`src/rtl/envase_pkg.sv`:
```
// Shared definitions for the wine bottling station sequencer.
//   - estado_e      : sequencer state type with its fixed 3-bit display encoding
//   - *Def          : default timeout, cap length, box size and batch size
//   - contagem_t    : 4-bit type for the bottle and box counts
//   - TmrWidth      : width of the shared fill/cap down-counter
package envase_pkg;

  typedef enum logic [2:0] {
    StIdle    = 3'd0,
    StEsteira = 3'd1,
    StEnche   = 3'd2,
    StVeda    = 3'd3,
    StConta   = 3'd4,
    StCaixa   = 3'd5,
    StLote    = 3'd6,
    StFalha   = 3'd7
  } estado_e;

  localparam int unsigned FillTimeoutDef   = 50;
  localparam int unsigned CapCyclesDef     = 4;
  localparam int unsigned BottlesPerBoxDef = 12;
  localparam int unsigned BoxesPerBatchDef = 10;

  localparam int unsigned TmrWidth = 8;

  typedef logic [3:0] contagem_t;

endpackage

```
`src/rtl/temporizador_envase.sv`:
```
// Loadable down-counter with clear and a done flag. Shared by the fill
// timeout and the capper hold time.
//   clk_i      : clock, rising edge
//   rst_i      : synchronous active-high reset
//   clear_i    : force count to zero (highest priority after reset)
//   load_i     : load load_val_i
//   load_val_i : value to load
//   en_i       : decrement while nonzero
//   done_o     : count is zero
module temporizador_envase #(
  parameter int unsigned Width = 8
) (
  input  logic             clk_i,
  input  logic             rst_i,
  input  logic             clear_i,
  input  logic             load_i,
  input  logic [Width-1:0] load_val_i,
  input  logic             en_i,
  output logic             done_o
);

  logic [Width-1:0] count_d, count_q;

  always_comb begin
    count_d = count_q;
    if (clear_i) begin
      count_d = '0;
    end else if (load_i) begin
      count_d = load_val_i;
    end else if (en_i && (count_q != '0)) begin
      count_d = count_q - 1'b1;
    end
  end

  always_ff @(posedge clk_i) begin
    if (rst_i) begin
      count_q <= '0;
    end else begin
      count_q <= count_d;
    end
  end

  assign done_o = (count_q == '0);

endmodule

```
`src/rtl/controle_envase.sv`:
```
// Sequencer for one wine bottling station: advance conveyor, fill until the
// level sensor trips, cap, count bottles into boxes and boxes into a batch.
// All outputs are registered; ESTADO is the state register itself.
//
// Ports:
//   CLOCK, RESET (sync, active-high)
//   START, STOP, SENSOR_GARRAFA, SENSOR_NIVEL, ACK_LOTE : inputs
//   MOTOR, VALVULA, VEDADOR        : actuators (mutually exclusive)
//   PULSO_DUZIA                    : one-cycle pulse per completed box
//   LOTE_CHEIO, ALARME             : batch full / fill fault flags
//   GARRAFAS, DUZIAS, ESTADO       : counts and state for the display
//   REJEITA, REJEITADOS            : only with DESCARTE_EN
//
// Build option DESCARTE_EN: a fill timeout rejects the bottle (one-cycle
// FALHA, REJEITA pulse, saturating REJEITADOS count) instead of waiting
// for ACK_LOTE.
module controle_envase
  import envase_pkg::*;
#(
  parameter int unsigned FILL_TIMEOUT    = FillTimeoutDef,
  parameter int unsigned CAP_CYCLES      = CapCyclesDef,
  parameter int unsigned BOTTLES_PER_BOX = BottlesPerBoxDef,
  parameter int unsigned BOXES_PER_BATCH = BoxesPerBatchDef
) (
  input  logic       CLOCK,
  input  logic       RESET,
  input  logic       START,
  input  logic       STOP,
  input  logic       SENSOR_GARRAFA,
  input  logic       SENSOR_NIVEL,
  input  logic       ACK_LOTE,
  output logic       MOTOR,
  output logic       VALVULA,
  output logic       VEDADOR,
  output logic       PULSO_DUZIA,
  output logic       LOTE_CHEIO,
  output logic       ALARME,
  output logic [3:0] GARRAFAS,
  output logic [3:0] DUZIAS,
  output logic [2:0] ESTADO
`ifdef DESCARTE_EN
  ,
  output logic       REJEITA,
  output logic [7:0] REJEITADOS
`endif
);

  localparam contagem_t LastBottle = contagem_t'(BOTTLES_PER_BOX - 1);
  localparam contagem_t BatchBoxes = contagem_t'(BOXES_PER_BATCH);
  localparam logic [TmrWidth-1:0] FillLoad = TmrWidth'(FILL_TIMEOUT - 1);
  localparam logic [TmrWidth-1:0] CapLoad  = TmrWidth'(CAP_CYCLES - 1);

  estado_e   state_d, state_q;
  contagem_t garrafas_d, garrafas_q;
  contagem_t duzias_d, duzias_q;
  logic      motor_d, motor_q;
  logic      valvula_d, valvula_q;
  logic      vedador_d, vedador_q;
  logic      pulso_d, pulso_q;
  logic      lote_d, lote_q;
  logic      alarme_d, alarme_q;

  logic                tmr_clear, tmr_load, tmr_done;
  logic [TmrWidth-1:0] tmr_val;

`ifdef DESCARTE_EN
  logic       rejeita_d, rejeita_q;
  logic [7:0] rejeitados_d, rejeitados_q;
`endif

  temporizador_envase #(
    .Width(TmrWidth)
  ) u_tmr (
    .clk_i      (CLOCK),
    .rst_i      (RESET),
    .clear_i    (tmr_clear),
    .load_i     (tmr_load),
    .load_val_i (tmr_val),
    .en_i       (1'b1),
    .done_o     (tmr_done)
  );

  // Next-state and counter logic.
  always_comb begin
    state_d    = state_q;
    garrafas_d = garrafas_q;
    duzias_d   = duzias_q;
    unique case (state_q)
      StIdle: begin
        if (START && !STOP) state_d = StEsteira;
      end
      StEsteira: begin
        // STOP wins over an arriving bottle: no new bottle is started.
        if (STOP) begin
          state_d = StIdle;
        end else if (SENSOR_GARRAFA) begin
          state_d = StEnche;
        end
      end
      StEnche: begin
        // Level sensor has priority over a timeout in the same cycle.
        if (SENSOR_NIVEL) begin
          state_d = StVeda;
        end else if (tmr_done) begin
          state_d = StFalha;
        end
      end
      StVeda: begin
        if (tmr_done) state_d = StConta;
      end
      StConta: begin
        if (garrafas_q == LastBottle) begin
          garrafas_d = '0;
          duzias_d   = duzias_q + 4'd1;
          state_d    = StCaixa;
        end else begin
          garrafas_d = garrafas_q + 4'd1;
          state_d    = STOP ? StIdle : StEsteira;
        end
      end
      StCaixa: begin
        // DUZIAS already holds the incremented count here.
        if (duzias_q == BatchBoxes) begin
          state_d = StLote;
        end else begin
          state_d = STOP ? StIdle : StEsteira;
        end
      end
      StLote: begin
        if (ACK_LOTE) begin
          duzias_d   = '0;
          garrafas_d = '0;
          state_d    = StIdle;
        end
      end
      StFalha: begin
`ifdef DESCARTE_EN
        state_d = StEsteira;
`else
        if (ACK_LOTE) state_d = StEsteira;
`endif
      end
      default: state_d = StIdle;
    endcase
  end

  // Timer: reload on entry to ENCHE/VEDA, held at zero everywhere else.
  always_comb begin
    tmr_load  = 1'b0;
    tmr_val   = '0;
    tmr_clear = (state_d != StEnche) && (state_d != StVeda);
    if ((state_d == StEnche) && (state_q != StEnche)) begin
      tmr_load = 1'b1;
      tmr_val  = FillLoad;
    end else if ((state_d == StVeda) && (state_q != StVeda)) begin
      tmr_load = 1'b1;
      tmr_val  = CapLoad;
    end
  end

  // Outputs are a registered decode of the next state.
  always_comb begin
    motor_d   = (state_d == StEsteira);
    valvula_d = (state_d == StEnche);
    vedador_d = (state_d == StVeda);
    pulso_d   = (state_d == StCaixa);
    lote_d    = (state_d == StLote);
    alarme_d  = (state_d == StFalha);
  end

`ifdef DESCARTE_EN
  always_comb begin
    rejeita_d    = (state_d == StFalha);
    rejeitados_d = rejeitados_q;
    if ((state_d == StFalha) && (state_q != StFalha) && (rejeitados_q != 8'hFF)) begin
      rejeitados_d = rejeitados_q + 8'd1;
    end
  end
`endif

  always_ff @(posedge CLOCK) begin
    if (RESET) begin
      state_q    <= StIdle;
      garrafas_q <= '0;
      duzias_q   <= '0;
      motor_q    <= 1'b0;
      valvula_q  <= 1'b0;
      vedador_q  <= 1'b0;
      pulso_q    <= 1'b0;
      lote_q     <= 1'b0;
      alarme_q   <= 1'b0;
`ifdef DESCARTE_EN
      rejeita_q    <= 1'b0;
      rejeitados_q <= '0;
`endif
    end else begin
      state_q    <= state_d;
      garrafas_q <= garrafas_d;
      duzias_q   <= duzias_d;
      motor_q    <= motor_d;
      valvula_q  <= valvula_d;
      vedador_q  <= vedador_d;
      pulso_q    <= pulso_d;
      lote_q     <= lote_d;
      alarme_q   <= alarme_d;
`ifdef DESCARTE_EN
      rejeita_q    <= rejeita_d;
      rejeitados_q <= rejeitados_d;
`endif
    end
  end

  assign MOTOR       = motor_q;
  assign VALVULA     = valvula_q;
  assign VEDADOR     = vedador_q;
  assign PULSO_DUZIA = pulso_q;
  assign LOTE_CHEIO  = lote_q;
  assign ALARME      = alarme_q;
  assign GARRAFAS    = garrafas_q;
  assign DUZIAS      = duzias_q;
  assign ESTADO      = state_q;
`ifdef DESCARTE_EN
  assign REJEITA     = rejeita_q;
  assign REJEITADOS  = rejeitados_q;
`endif

endmodule

```
`config.mk`:
```
export PLATFORM = ihp-sg13g2
export DESIGN_NAME = controle_envase
export DESIGN_NICKNAME = d
export VERILOG_FILES = /design/src/rtl/envase_pkg.sv /design/src/rtl/temporizador_envase.sv /design/src/rtl/controle_envase.sv
export SDC_FILE = /design/constraint.sdc
export NUM_CORES = 1
export LEC_CHECK = 0
export ABC_AREA = 0
export BUFFER_PORTS_ARGS = -buffer_cell sg13g2_buf_1
export CAP_MARGIN = 20
export CORE_MARGIN = 18
export CORE_UTILIZATION = 42
export DETAILED_ROUTE_END_ITERATION = 8
export PLACE_DENSITY = 0.65
export SETUP_SLACK_MARGIN = 0.15
export SKIP_CTS_REPAIR_TIMING = 1
export SYNTH_ARGS = -nofsm -noshare
export SYNTH_HDL_FRONTEND = slang
export SYNTH_SLANG_ARGS = --single-unit
```
`constraint.sdc`:
```
create_clock -name CLOCK -period 1.31 [get_ports CLOCK]
set_input_delay 0.262 -clock CLOCK [delete_from_list [all_inputs] [get_ports CLOCK]]
set_output_delay 0.262 -clock CLOCK [all_outputs]
set_load 0.01 [all_outputs]
```
Yosys cells after proc, flatten, opt, wreduce, memory -nomap -nowiden
Index checks and enable logic that the tools add are counted.
Cells by class
  $add $sub $neg: 3
  eq/ne operators: 21
  reduce and logical (&&, ||, !) cells: 13
  mux-type cells: 23
Operators with widths (number)
  2-to-1 mux 3 bit: 10
  one-hot mux 3 bit (8 select lines): 1
  == test 3 bit, second input constant: 7
  2-to-1 mux 8 bit: 2
  one-hot mux 4 bit (2 select lines): 2
  == test 3 x 2 -> 1 bit, second input constant: 4
  2-to-1 mux 4 bit: 3
  inequality test 3 x 2 -> 1 bit, second input constant: 4
  adder 4 x 1 -> 4 bit, second input constant: 2
  == test 4 bit, second input constant: 2
  zero test 8 bit: 1
  nonzero test 8 bit: 1
  subtractor 8 x 1 -> 8 bit, second input constant: 1
  == test 3 x 1 -> 1 bit, second input constant: 2
  2-to-1 mux 6 bit: 1
  logical AND 1 bit: 4
  inequality test 2 bit, second input constant: 2
  nonzero test 2 bit: 2
  zero test 3 bit: 1
  2-to-1 mux 1 bit: 3
  AND reduction 3 bit: 1
  2-to-1 mux 2 bit: 1
  AND reduction 2 bit: 1
  OR reduction 2 bit: 1
  zero test 1 bit: 1
Word-level totals
  logic and storage cells: 70
  register bits: 25
  input bits: 7
  output and inout port bits: 17

Logic depth before layout (Yosys ltp)
Gate-level depths: netlist of the first run.
  depth in word-level cells: 9
  depth in mapped cells: 8
  mapped depth without buffers: 6

Hierarchy
Synthesis of the first run repeated with hierarchy kept, for this count alone.
Second synthesis, totals
  cells, all modules: 172
  area total of the unflattened synthesis: 2632.5 um^2
By module, submodules not included
  controle_envase: instances 1, sequential area each 832.8 um^2, cells an instance 108, area each 1705.4 um^2
  temporizador_envase: instances 1, sequential area each 391.9 um^2, cells an instance 64, area each 927.2 um^2

Least setup slack after synthesis of the first run
OpenSTA, ideal clock, no wires.
  path kind: flip-flop to flip-flop
  from: register state_q[0] (netlist: ESTADO[0])
  to: register u_tmr.count_q[7]
  period minus slack after synthesis: 1228 ps
  cell stages (with the launch flop): 9
  setup time: 121 ps
  data required time: 1189 ps
  arrival time: 1107 ps
  buffers on the path: 2
  slack: 82 ps
  cells stage by stage: dfrbpq_1 buf_8 nand2_2 nor4_2 a21o_1 nand3_1 buf_4 a221oi_1 nor2b_1
On the way
  word-level cells in the longest chain between the ends: 8
  elaborated cells between the ends (all ways): 31
  those cells by class: eq/ne (13); mux (12); reduce/logical (6)
Ends and longest elaborated chain
  start, declared: line controle_envase.sv:53  | estado_e state_d, state_q;
  start signal, assigned: line controle_envase.sv:183  | state_q <= StIdle;
  start signal, assigned: line controle_envase.sv:197  | state_q <= state_d;
  2-to-1 mux 3 bit (on tied branches): line controle_envase.sv:104, controle_envase.sv:96
  2-to-1 mux 3 bit (on tied branches): line controle_envase.sv:102, controle_envase.sv:94
  one-hot mux 3 bit (8 select lines): line controle_envase.sv:88  | unique case (state_q)
  == test 3 x 2 -> 1 bit: line controle_envase.sv:155  | end else if ((state_d == StVeda) && (state_q != StVeda)) begin
  logical AND 1 bit: line controle_envase.sv:155
  2-to-1 mux 1 bit: line controle_envase.sv:155
  2-to-1 mux 1 bit: line controle_envase.sv:152  | if ((state_d == StEnche) && (state_q != StEnche)) begin
  2-to-1 mux 8 bit or nonzero test 2 bit (tied branches)
  end signal, assigned: line temporizador_envase.sv:39  | count_q <= count_d;
  end, declared: line temporizador_envase.sv:22  | logic [Width-1:0] count_d, count_q;
Several ways; a longest one is shown, not always the timed one.
A chain may end at the register's enable or synchronous reset.

Worst setup path after layout of the first run
  from: register u_tmr.count_q[2]
  to: register state_q[0] (netlist: ESTADO[0])
On the way
  word-level cells in the longest chain between the ends: 4
  elaborated cells between the ends (all ways): 5
  those cells by class: mux (4); reduce/logical (1)
Ends and longest elaborated chain
  zero test 8 bit (*): line temporizador_envase.sv:43  | assign done_o = (count_q == '0);
  2-to-1 mux 3 bit: line controle_envase.sv:104  | end else if (tmr_done) begin
  2-to-1 mux 3 bit: line controle_envase.sv:102  | if (SENSOR_NIVEL) begin
  one-hot mux 3 bit (8 select lines) (*): line controle_envase.sv:88
Every way passes the cells marked *; elsewhere a longest branch is shown, timed or not.

==> impl_metrics.tcl, run 1 <==
set metrics [dict create \
    initial_core_utilization_pct 43.1 \
    post_synth_inst_count 151 \
    netlist_top_cells_area "dfrbpq_1 (49%), nor2_1 (5.3%), nand2_1 (3.8%), o21ai_1 (3.6%), a21oi_1 (3.3%)" \
    die_area_um2 12800 \
    cellPowerDensity_nw_per_um2 461 \
    detailedRoute.firstPassIterationCount 4 \
    fin_util_pct 54.0 \
    worst_ep_arrival_time_ns 1.36 \
    yosys.area.top_type_share_pct 49.3 \
    worst_skew_pair.late_latency_ns 0.20 \
    routed-wl-metal3_mm 1.67 \
    finish.net_count 234 \
    preCtsSetupSlack_ns -0.0487 \
    cts.path.max_buffers 2 \
    synthTopCellsByCount "dfrbpq_1 (25), nor2_1 (18), nand2_1 (13)" \
    fin_ws_ns 0.0279 \
    grt_first_pass_wirelength_mm 7.36 \
    numCtsBuffers 5 \
    synthDistinctLibCells 31 \
    row_count 20 \
    floorplan.io_pins 24 \
    clock-skew-final_ns 0.00514 \
    portion_of_the_post_synthesis_area_used_by_sequential_elements_pct 49.3 \
    detail_route.vias_per_cell 5.33 \
    synth.avg_cell_area_um2 16.5 \
    rsz_0062_raised_after_global_routing "yes" \
    grt.overflow.total 0 \
    status "finished clean" \
    diodes 0 \
    drc 0 \
    num_tap_cells 0 \
    worst_pin_slew_ns 0.240 \
    timing.final.crit_period_ns 1.28 \
    finalCritPeriodShare_pct 97.9 \
    core_area_um2 5770 \
    areaGrowthSynthToFinish_pct 25.3 \
    wl_mm 4.78 \
    critical_path.endpoint_type "register" \
    die-width_um 113 \
    criticalPathCategory "reg -> reg" \
    finalMaxSlewViolations 0 \
    drt.antenna.violating_nets 0 \
    drv_fanout 0 \
    final_hold_viol_count 0 \
    grt_start_max_net_pins 9 \
    yosys_most_used_dff "dfrbpq_1" \
    average_wire_per_standard_cell_um 21.0 \
    power_leakage_uw 0.174 \
    htreeDepth 2 \
    gp_routability_congestion 0.472 \
    most_repeated_cell_in_the_gate_level_netlist_after_synthesis "dfrbpq_1" \
    worst-endpoint-required_ns 1.39 \
    synth_top_area_cell "dfrbpq_1" \
    die_height_um 113 \
    fraction_of_layout_instances_using_a_drive_strength_above_1_pct 13.2 \
    hold-worst-slack_ns 0.304 \
    tritoncts_clock_tree "done" \
    maxCapViolations 0 \
    metal2_length_mm 3.01 \
    final-setup-viol-count 0 \
    detailed_place_hpwl_mm 3.67 \
    io_buffers 23 \
    clk_pin_slew_worst_paths_ns 0.05 \
    mapped_cell_area_um2 2490 \
    worst_setup_path_start_kind "register" \
    yosys_warnings 1 \
    worst_hold_path_type "in -> reg" \
    fmax_mhz 780 \
    irDropWorstVdd_uv 6580 \
    placed_cells_incl_taps 211 \
    cts.sink_count 25 \
    crit_path_max_fanout 6 \
    vias 1215 \
    worst_relative_slew_slack_pct 90.4 \
    drt-initial-drc-count 61 \
    layoutNonFillerInstCount 228 \
    post_dp_cell_area_um2 2870 \
    detailroute.wirelength.metal4_um 101 \
    root_buffer "buf_4" \
    finish.instance_area_um2 3120 \
    postSynthRegisterBits 25 \
    grt_usage_pct 5.25 \
    grt_antenna_before_repair 0 \
    grt_pass1_vias 1217 \
]
[cells by family after synthesis]
kind of cell | Yosys count | synth area share, %
AO/OA/AOI/OAI | 25 | 9.85
XOR/XNOR | 6 | 3.50
buffers and inverters | 10 | 4.82
flip-flops | 25 | 49.3
multiplexers | 1 | 0.730
other | 1 | 0.292
AND/OR/NAND/NOR | 83 | 31.5
[stage by stage]
stage          TNS, ns  power, µW
2_1_floorplan        0       1100
3_3_place_gp         0       1120
3_5_place_dp    -0.151       1120
4_1_cts         -0.217       1440
5_1_grt         -0.388       1490
6_report             0       1440
[sequential cells by signal (all words and copies together) (netlist names)]
signal / cells
LOTE_CHEIO: 1
VALVULA: 1
DUZIAS: 4
ESTADO: 3
ALARME: 1
MOTOR: 1
VEDADOR: 1
u_tmr.count_q: 8
PULSO_DUZIA: 1
GARRAFAS: 4
[worst max-delay path, stage by stage, from the launching register on]
cell,delay (ns)
dfrbpq_2,0.20
nor4_2,0.24
buf_1,0.13
a21oi_1,0.06
nand3b_1,0.11
nand3_1,0.07
buf_1,0.10
buf_8,0.09
buf_1,0.08
and2_1,0.09
[final timing paths]
kind | end | from | slack [ns] | cells past startpoint
hold reg to reg | u_tmr.count_q[7] | u_tmr.count_q[7] | 0.32 | 2
setup / recovery | ESTADO[0] | u_tmr.count_q[2] | 0.03 | 9
setup reg to reg | ESTADO[0] | u_tmr.count_q[2] | 0.03 | 9
hold / removal | ESTADO[2] | RESET | 0.30 | 2
[layout by cell type, fill, tap and decap left out, types with 3 or more instances in the layout]
master	Yosys	final
dfrbpq_1	25	20
buf_4	3	5
nor2_1	18	18
a22oi_1	3	3
nor2b_1	6	6
buf_2	0	4
nand2_1	13	12
xor2_1	4	4
dfrbpq_2	0	5
inv_1	4	7
buf_1	1	46
o21ai_1	10	10
nor4_2	3	4
nand3_1	7	7
nor3_2	0	4
or3_1	3	3
tiehi	1	25
nor4_1	4	3
and2_1	8	7
a21oi_1	9	7
nand2b_1	6	5
[report_power, final]
| group | switching, µW | internal, µW |
|---|---|---|
| clock network | 165 | 148 |
| logic | 46.8 | 32.6 |
| registers | 4.32 | 1040 |
[layer usage]
layer | global-route usage [%] | up-vias | part of all wire [%]
Metal5 | 0 | - | 0
Metal4 | 0 | 0 | 2.1
Metal3 | 7.05 | 22 | 35
Metal2 | 15.0 | 523 | 63
Metal1 | - | 670 | -
[final cells by class]
cell class                 count  area, µm²
inverter                       4       21.8
clock buffer                   5       72.6
tie                           25        181
sequential                    25       1230
timing repair buffer          51        394
clock inverter                 3       16.3
multi-input combinational    115       1200
fill                         348       2650
Power figures use the tool's default switching activity.
==> run 2: changes to the inputs <==
--- a/config.mk
+++ b/config.mk
@@ -7,7 +7,6 @@
 export LEC_CHECK = 0
 export ABC_AREA = 0
 export BUFFER_PORTS_ARGS = -buffer_cell sg13g2_buf_1
-export CAP_MARGIN = 20
 export CORE_MARGIN = 18
 export CORE_UTILIZATION = 42
 export DETAILED_ROUTE_END_ITERATION = 8
==> constraint.sdc (replaced) <==
create_clock -name CLOCK -period 1.31 [get_ports CLOCK]
set_input_delay 0 -clock CLOCK [delete_from_list [all_inputs] [get_ports CLOCK]]
set_output_delay 0 -clock CLOCK [all_outputs]
set_load 0.01 [all_outputs]
==> run 2 against run 1 <==
Register-to-register slack better by 0.05 ns; maximum frequency up 3.9%; core utilization up 0.50 points; combinational power up 6.2%; routed wire length down 3.4%; sequential power about the same; clock skew down 0.0018 ns.
==> impl_metrics.tcl, run 2 (same netlist as run 1, synthesis figures left out) <==
set metrics [dict create \
    status "finished clean" \
    nFillCells 356 \
    critical_path.endpoint_type "register" \
    rr_startpoint "GARRAFAS[2]" \
    grt_antenna_before_repair 0 \
    drv_fanout 0 \
    root_buffer "buf_4" \
    worst_hold_path_type "in -> reg" \
    wl_mm 4.62 \
    clk_pin_slew_worst_paths_ns 0.05 \
    fin_ws_ns 0.0764 \
    fmax_mhz 811 \
    average_wire_per_standard_cell_um 20.1 \
    layout_commonest_cell "buf_1" \
    drt.antenna.violating_nets 0 \
    maxCapViolations 0 \
    worstRegToRegCells 7 \
    fraction_of_layout_instances_using_a_drive_strength_above_1_pct 15.7 \
    worst-endpoint-required_ns 1.38 \
    grt_pass1_vias 1143 \
    drt-initial-drc-count 124 \
    worst_skew_pair.late_latency_ns 0.19 \
    power_leakage_uw 0.171 \
    timing.final.crit_period_ns 1.23 \
    largest_reg_flops 8 \
    htreeDepth 2 \
    totalNegativeSetupSlack_ns 0 \
    drc 0 \
    cts.path.max_buffers 2 \
    setup_slack_on_the_worst_flop_to_flop_path_ns 0.08 \
    finish.net_count 236 \
    vias 1253 \
    crit_path_max_fanout 5 \
    grt_start_max_net_pins 9 \
    cellPowerDensity_nw_per_um2 458 \
    numCtsBuffers 5 \
    row_count 20 \
    die_height_um 113 \
    floorplan.io_pins 24 \
    detail_route.vias_per_cell 5.45 \
    worst_setup_path_start_kind "register" \
    grt_usage_pct 4.74 \
    r2r_end "u_tmr.count_q[7]" \
    die_area_um2 12800 \
    final_hold_viol_count 0 \
    most_frequent_cells_in_the_layout "buf_1 (44), tiehi (25), dfrbpq_1 (18), nor2_1 (16), nand2_1 (12)" \
    irDropWorstVdd_uv 4330 \
    preCtsSetupSlack_ns 0.0322 \
    finalCritPeriodShare_pct 94.2 \
    diodes 0 \
    initial_core_utilization_pct 43.1 \
    finalMaxSlewViolations 0 \
    grt.overflow.total 0 \
    detailedRoute.firstPassIterationCount 4 \
    worst_setup_path_endpoint "u_tmr.count_q[7]" \
    clock-skew-final_ns 0.00339 \
    criticalPathCategory "reg -> reg" \
    grt_first_pass_wirelength_mm 6.75 \
    max_flop_register "u_tmr.count_q" \
    final-setup-viol-count 0 \
    die-width_um 113 \
    worst_ep_arrival_time_ns 1.31 \
    worst_pin_slew_ns 0.215 \
    core_area_um2 5770 \
    cts.sink_count 25 \
    worst_relative_slew_slack_pct 91.4 \
    num_tap_cells 0 \
    io_buffers 23 \
    beginning_of_the_critical_path "GARRAFAS[2]" \
    rsz_0062_raised_after_global_routing "yes" \
    detailed_place_hpwl_mm 3.44 \
    areaGrowthSynthToFinish_pct 26.5 \
    tritoncts_clock_tree "done" \
    gp_routability_congestion 0.472 \
]
[run 2: report_power, final]
part           total [µW]  switching [µW]  internal [µW]
sequential           1040            4.53           1040
combinational        84.4            46.2           38.2
clock                 312             164            148
[run 2: critical path: stages, from the launching register on]
cell,delay (ns)
dfrbpq_1,0.23
nand2b_2,0.13
or4_1,0.12
and4_1,0.20
nand3_1,0.11
a221oi_1,0.12
buf_2,0.12
nor2b_1,0.09
[run 2: how the worst min path moves through the flow]
stage,from,endpoint,cells after the start
floorplan,RESET,ALARME,2
global placement,RESET,LOTE_CHEIO,2
detailed placement,RESET,MOTOR,2
CTS,RESET,MOTOR,2
global route,RESET,LOTE_CHEIO,2
finish,RESET,LOTE_CHEIO,2
[run 2: metrics by stage]
| step | utilization, % | power (µW) | instance area [µm²] | cells | hold slack (ns) |
|---|---|---|---|---|---|
| 3_3_place_gp | 49.4 | 1120 | 2850 | 208 | 0.191 |
| 2_1_floorplan | - | 1100 | 2660 | 175 | 0.120 |
| 4_1_cts | 50.9 | 1430 | 2940 | 216 | -0.00837 |
| 5_1_grt | 54.5 | 1490 | 3140 | 230 | 0.0234 |
| 3_5_place_dp | 49.4 | 1120 | 2850 | 208 | 0.195 |
| 6_report | 54.5 | 1440 | 3140 | 230 | 0.0219 |
[run 2: area by class of cell]
cell class	instances	area (µm²)	share of cell area (%)
inverters	4	21.8	0.692
repair buffers	53	430	13.7
multi-input cells	115	1180	37.7
tie cells	25	181	5.77
clock buffers	5	72.6	2.31
flip-flops and latches	25	1240	39.4
clock inverters	3	16.3	0.519
[run 2: routing by layer]
layer	wire [µm]	share of wire, %	GRT usage, %	vias up
Metal1	-	-	-	673
Metal2	2800	61	13.5	541
Metal5	0	0	0	-
Metal3	1640	36	6.39	39
Metal4	178	3.9	0	0
==> run 3: changes to the inputs <==
--- a/config.mk
+++ b/config.mk
@@ -11,7 +11,7 @@
 export CORE_UTILIZATION = 42
 export DETAILED_ROUTE_END_ITERATION = 8
 export PLACE_DENSITY = 0.65
-export SETUP_SLACK_MARGIN = 0.15
+export SETUP_SLACK_MARGIN = 0.05
 export SKIP_CTS_REPAIR_TIMING = 1
 export SYNTH_ARGS = -nofsm -noshare
 export SYNTH_HDL_FRONTEND = slang
==> run 3 against run 2 <==
Die area unchanged; combinational power decreased by 3.4%; sequential power is essentially flat; clock-buffer cell count did not move; critical path depth up 1; largest cell class unchanged; clock power grew 3%; total power is 0.42% higher; critical path type unchanged; flip-flop and latch count stayed put.
==> impl_metrics.tcl, run 3 (same netlist as run 1, synthesis figures left out) <==
set metrics [dict create \
    final-setup-viol-count 0 \
    layout_commonest_cell "buf_1" \
    fmax_mhz 771 \
    max_flop_register "u_tmr.count_q" \
    worstRegToRegCells 8 \
    comb_power_share_pct 5.6 \
    grt_first_pass_wirelength_mm 7.38 \
    hold-path-endpoint "GARRAFAS[0]" \
    average_wire_per_standard_cell_um 20.6 \
    placed_cells_incl_taps 209 \
    detailed_place_hpwl_mm 3.61 \
    fraction_of_layout_instances_using_a_drive_strength_above_1_pct 16.0 \
    power_leakage_uw 0.173 \
    worst_ep_arrival_time_ns 1.37 \
    routed-wl-metal3_mm 1.75 \
    hold-worst-slack_ns 0.151 \
    initial_core_utilization_pct 43.1 \
    num_tap_cells 0 \
    tritoncts_clock_tree "done" \
    gp_routability_congestion 0.487 \
    maxCapViolations 0 \
    largest_reg_flops 8 \
    wl_mm 4.75 \
    cp_peak_stage_delay_ns 0.21 \
    drc 0 \
    numCtsBuffers 5 \
    path_buf_inv 2 \
    worst_skew_pair.late_latency_ns 0.20 \
    die-width_um 113 \
    grt_pass1_vias 1229 \
    clk_pin_slew_worst_paths_ns 0.05 \
    cp_slowest_cell "nor4_2" \
    cts.path.max_buffers 2 \
    finalCritPeriodShare_pct 99.0 \
    most_frequent_cells_in_the_layout "buf_1 (46), tiehi (25), dfrbpq_1 (18), nor2_1 (18), nand2_1 (12)" \
    finish.net_count 237 \
    worst_path_dominant_cell_family "simple AND/OR/NAND/NOR gates" \
    grt.overflow.total 0 \
    power.internal_uw 1220 \
    areaGrowthSynthToFinish_pct 27.1 \
    switching_share_pct 15.5 \
    vias 1264 \
    floorplan.io_pins 24 \
    worst_hold_path_type "in -> reg" \
    routed.top_layer "Metal4" \
    setup_slack_on_the_worst_flop_to_flop_path_ns 0.01 \
    critical_path.endpoint_type "register" \
    io_buffers 23 \
    drv_fanout 0 \
    p_clk_share_pct 22.2 \
    core_area_um2 5770 \
    cts.sink_count 25 \
    crit_path_max_fanout 8 \
    crit_path_cell_trace "nor4_2 > nand3_1 > nand3b_1 > nand3_1 > buf_2 > buf_8 > and2_2 > nor3_2" \
    die_area_um2 12800 \
    cpMostUsedCell "nand3_1" \
    r2r_end "u_tmr.count_q[4]" \
    drt-initial-drc-count 99 \
    irDropWorstVdd_uv 3490 \
    rsz_0062_raised_after_global_routing "yes" \
    die_height_um 113 \
    detail_route.vias_per_cell 5.47 \
    pwr-share-seq_pct 72.1 \
    worst_hold_path.num_cells 4 \
    rr_startpoint "u_tmr.count_q[7]" \
    grt_usage_pct 5.44 \
    row_count 20 \
    cellPowerDensity_nw_per_um2 458 \
    grt_antenna_before_repair 0 \
    layoutNonFillerInstCount 231 \
    worst_relative_slew_slack_pct 90.5 \
    root_buffer "buf_4" \
    status "finished clean" \
    p_sw_uw 224 \
    clock-skew-final_ns 0.00837 \
    grt_start_max_net_pins 9 \
    htreeDepth 2 \
    timing.final.crit_period_ns 1.30 \
    criticalPathCategory "reg -> reg" \
    metal2_length_mm 2.86 \
    worst_pin_slew_ns 0.237 \
    detailroute.wirelength.metal4_um 134 \
    drt.antenna.violating_nets 0 \
    final_hold_viol_count 0 \
    diodes 0 \
    fin_util_pct 54.7 \
    worst-endpoint-required_ns 1.38 \
    detailedRoute.firstPassIterationCount 4 \
    worst_setup_path_start_kind "register" \
    min-delay-start "ACK_LOTE" \
    finalMaxSlewViolations 0 \
]
-- run 3: through the flow --
stage               worst slack [ns]  setup TNS (ns)  cell area, µm²  total power, µW
global placement              0.0638               0            2860             1120
finish                        0.0126               0            3160             1450
CTS                          -0.0196         -0.0282            2940             1440
floorplan                     0.0824               0            2660             1100
global route                  -0.109          -0.693            3160             1510
detailed placement          -0.00782        -0.00782            2860             1120
-- run 3: worst min-delay path, stage by stage --
cell	delay, ns
buf_1	0.08
o21ai_1	0.11
a21oi_1	0.10
nor2_1	0.03
-- run 3: power groups by stage --
stage | registers [µW] | clock network [µW] | logic (µW)
global route | 1040 | 375 | 91.7
floorplan | 1060 | 0 | 48.2
finish | 1040 | 322 | 81.5
CTS | 1040 | 331 | 63.7
global placement | 1060 | 0 | 63.0
detailed placement | 1060 | 0 | 63.5
-- run 3: worst max path at each step --
stage,end,startpoint,depth (start not counted)
floorplan,u_tmr.count_q[7],ESTADO[0],8
global placement,MOTOR,ESTADO[0],8
detailed placement,u_tmr.count_q[4],u_tmr.count_q[1],7
CTS,u_tmr.count_q[4],u_tmr.count_q[1],7
global route,u_tmr.count_q[4],u_tmr.count_q[7],8
finish,u_tmr.count_q[4],u_tmr.count_q[7],8
-- run 3: metal layers --
metal	GRT usage [%]	vias up
Metal1	-	676
Metal2	15.5	558
Metal3	7.19	30
Metal4	0.153	0
Metal5	0	-
-- run 3: area by class of cell --
type,count,area (µm²)
multi-input combinational,115,1200
fill,337,2610
sequential,25,1240
tie,25,181
timing repair buffer,54,428
clock buffer,5,72.6
clock inverter,3,16.3
inverter,4,21.8
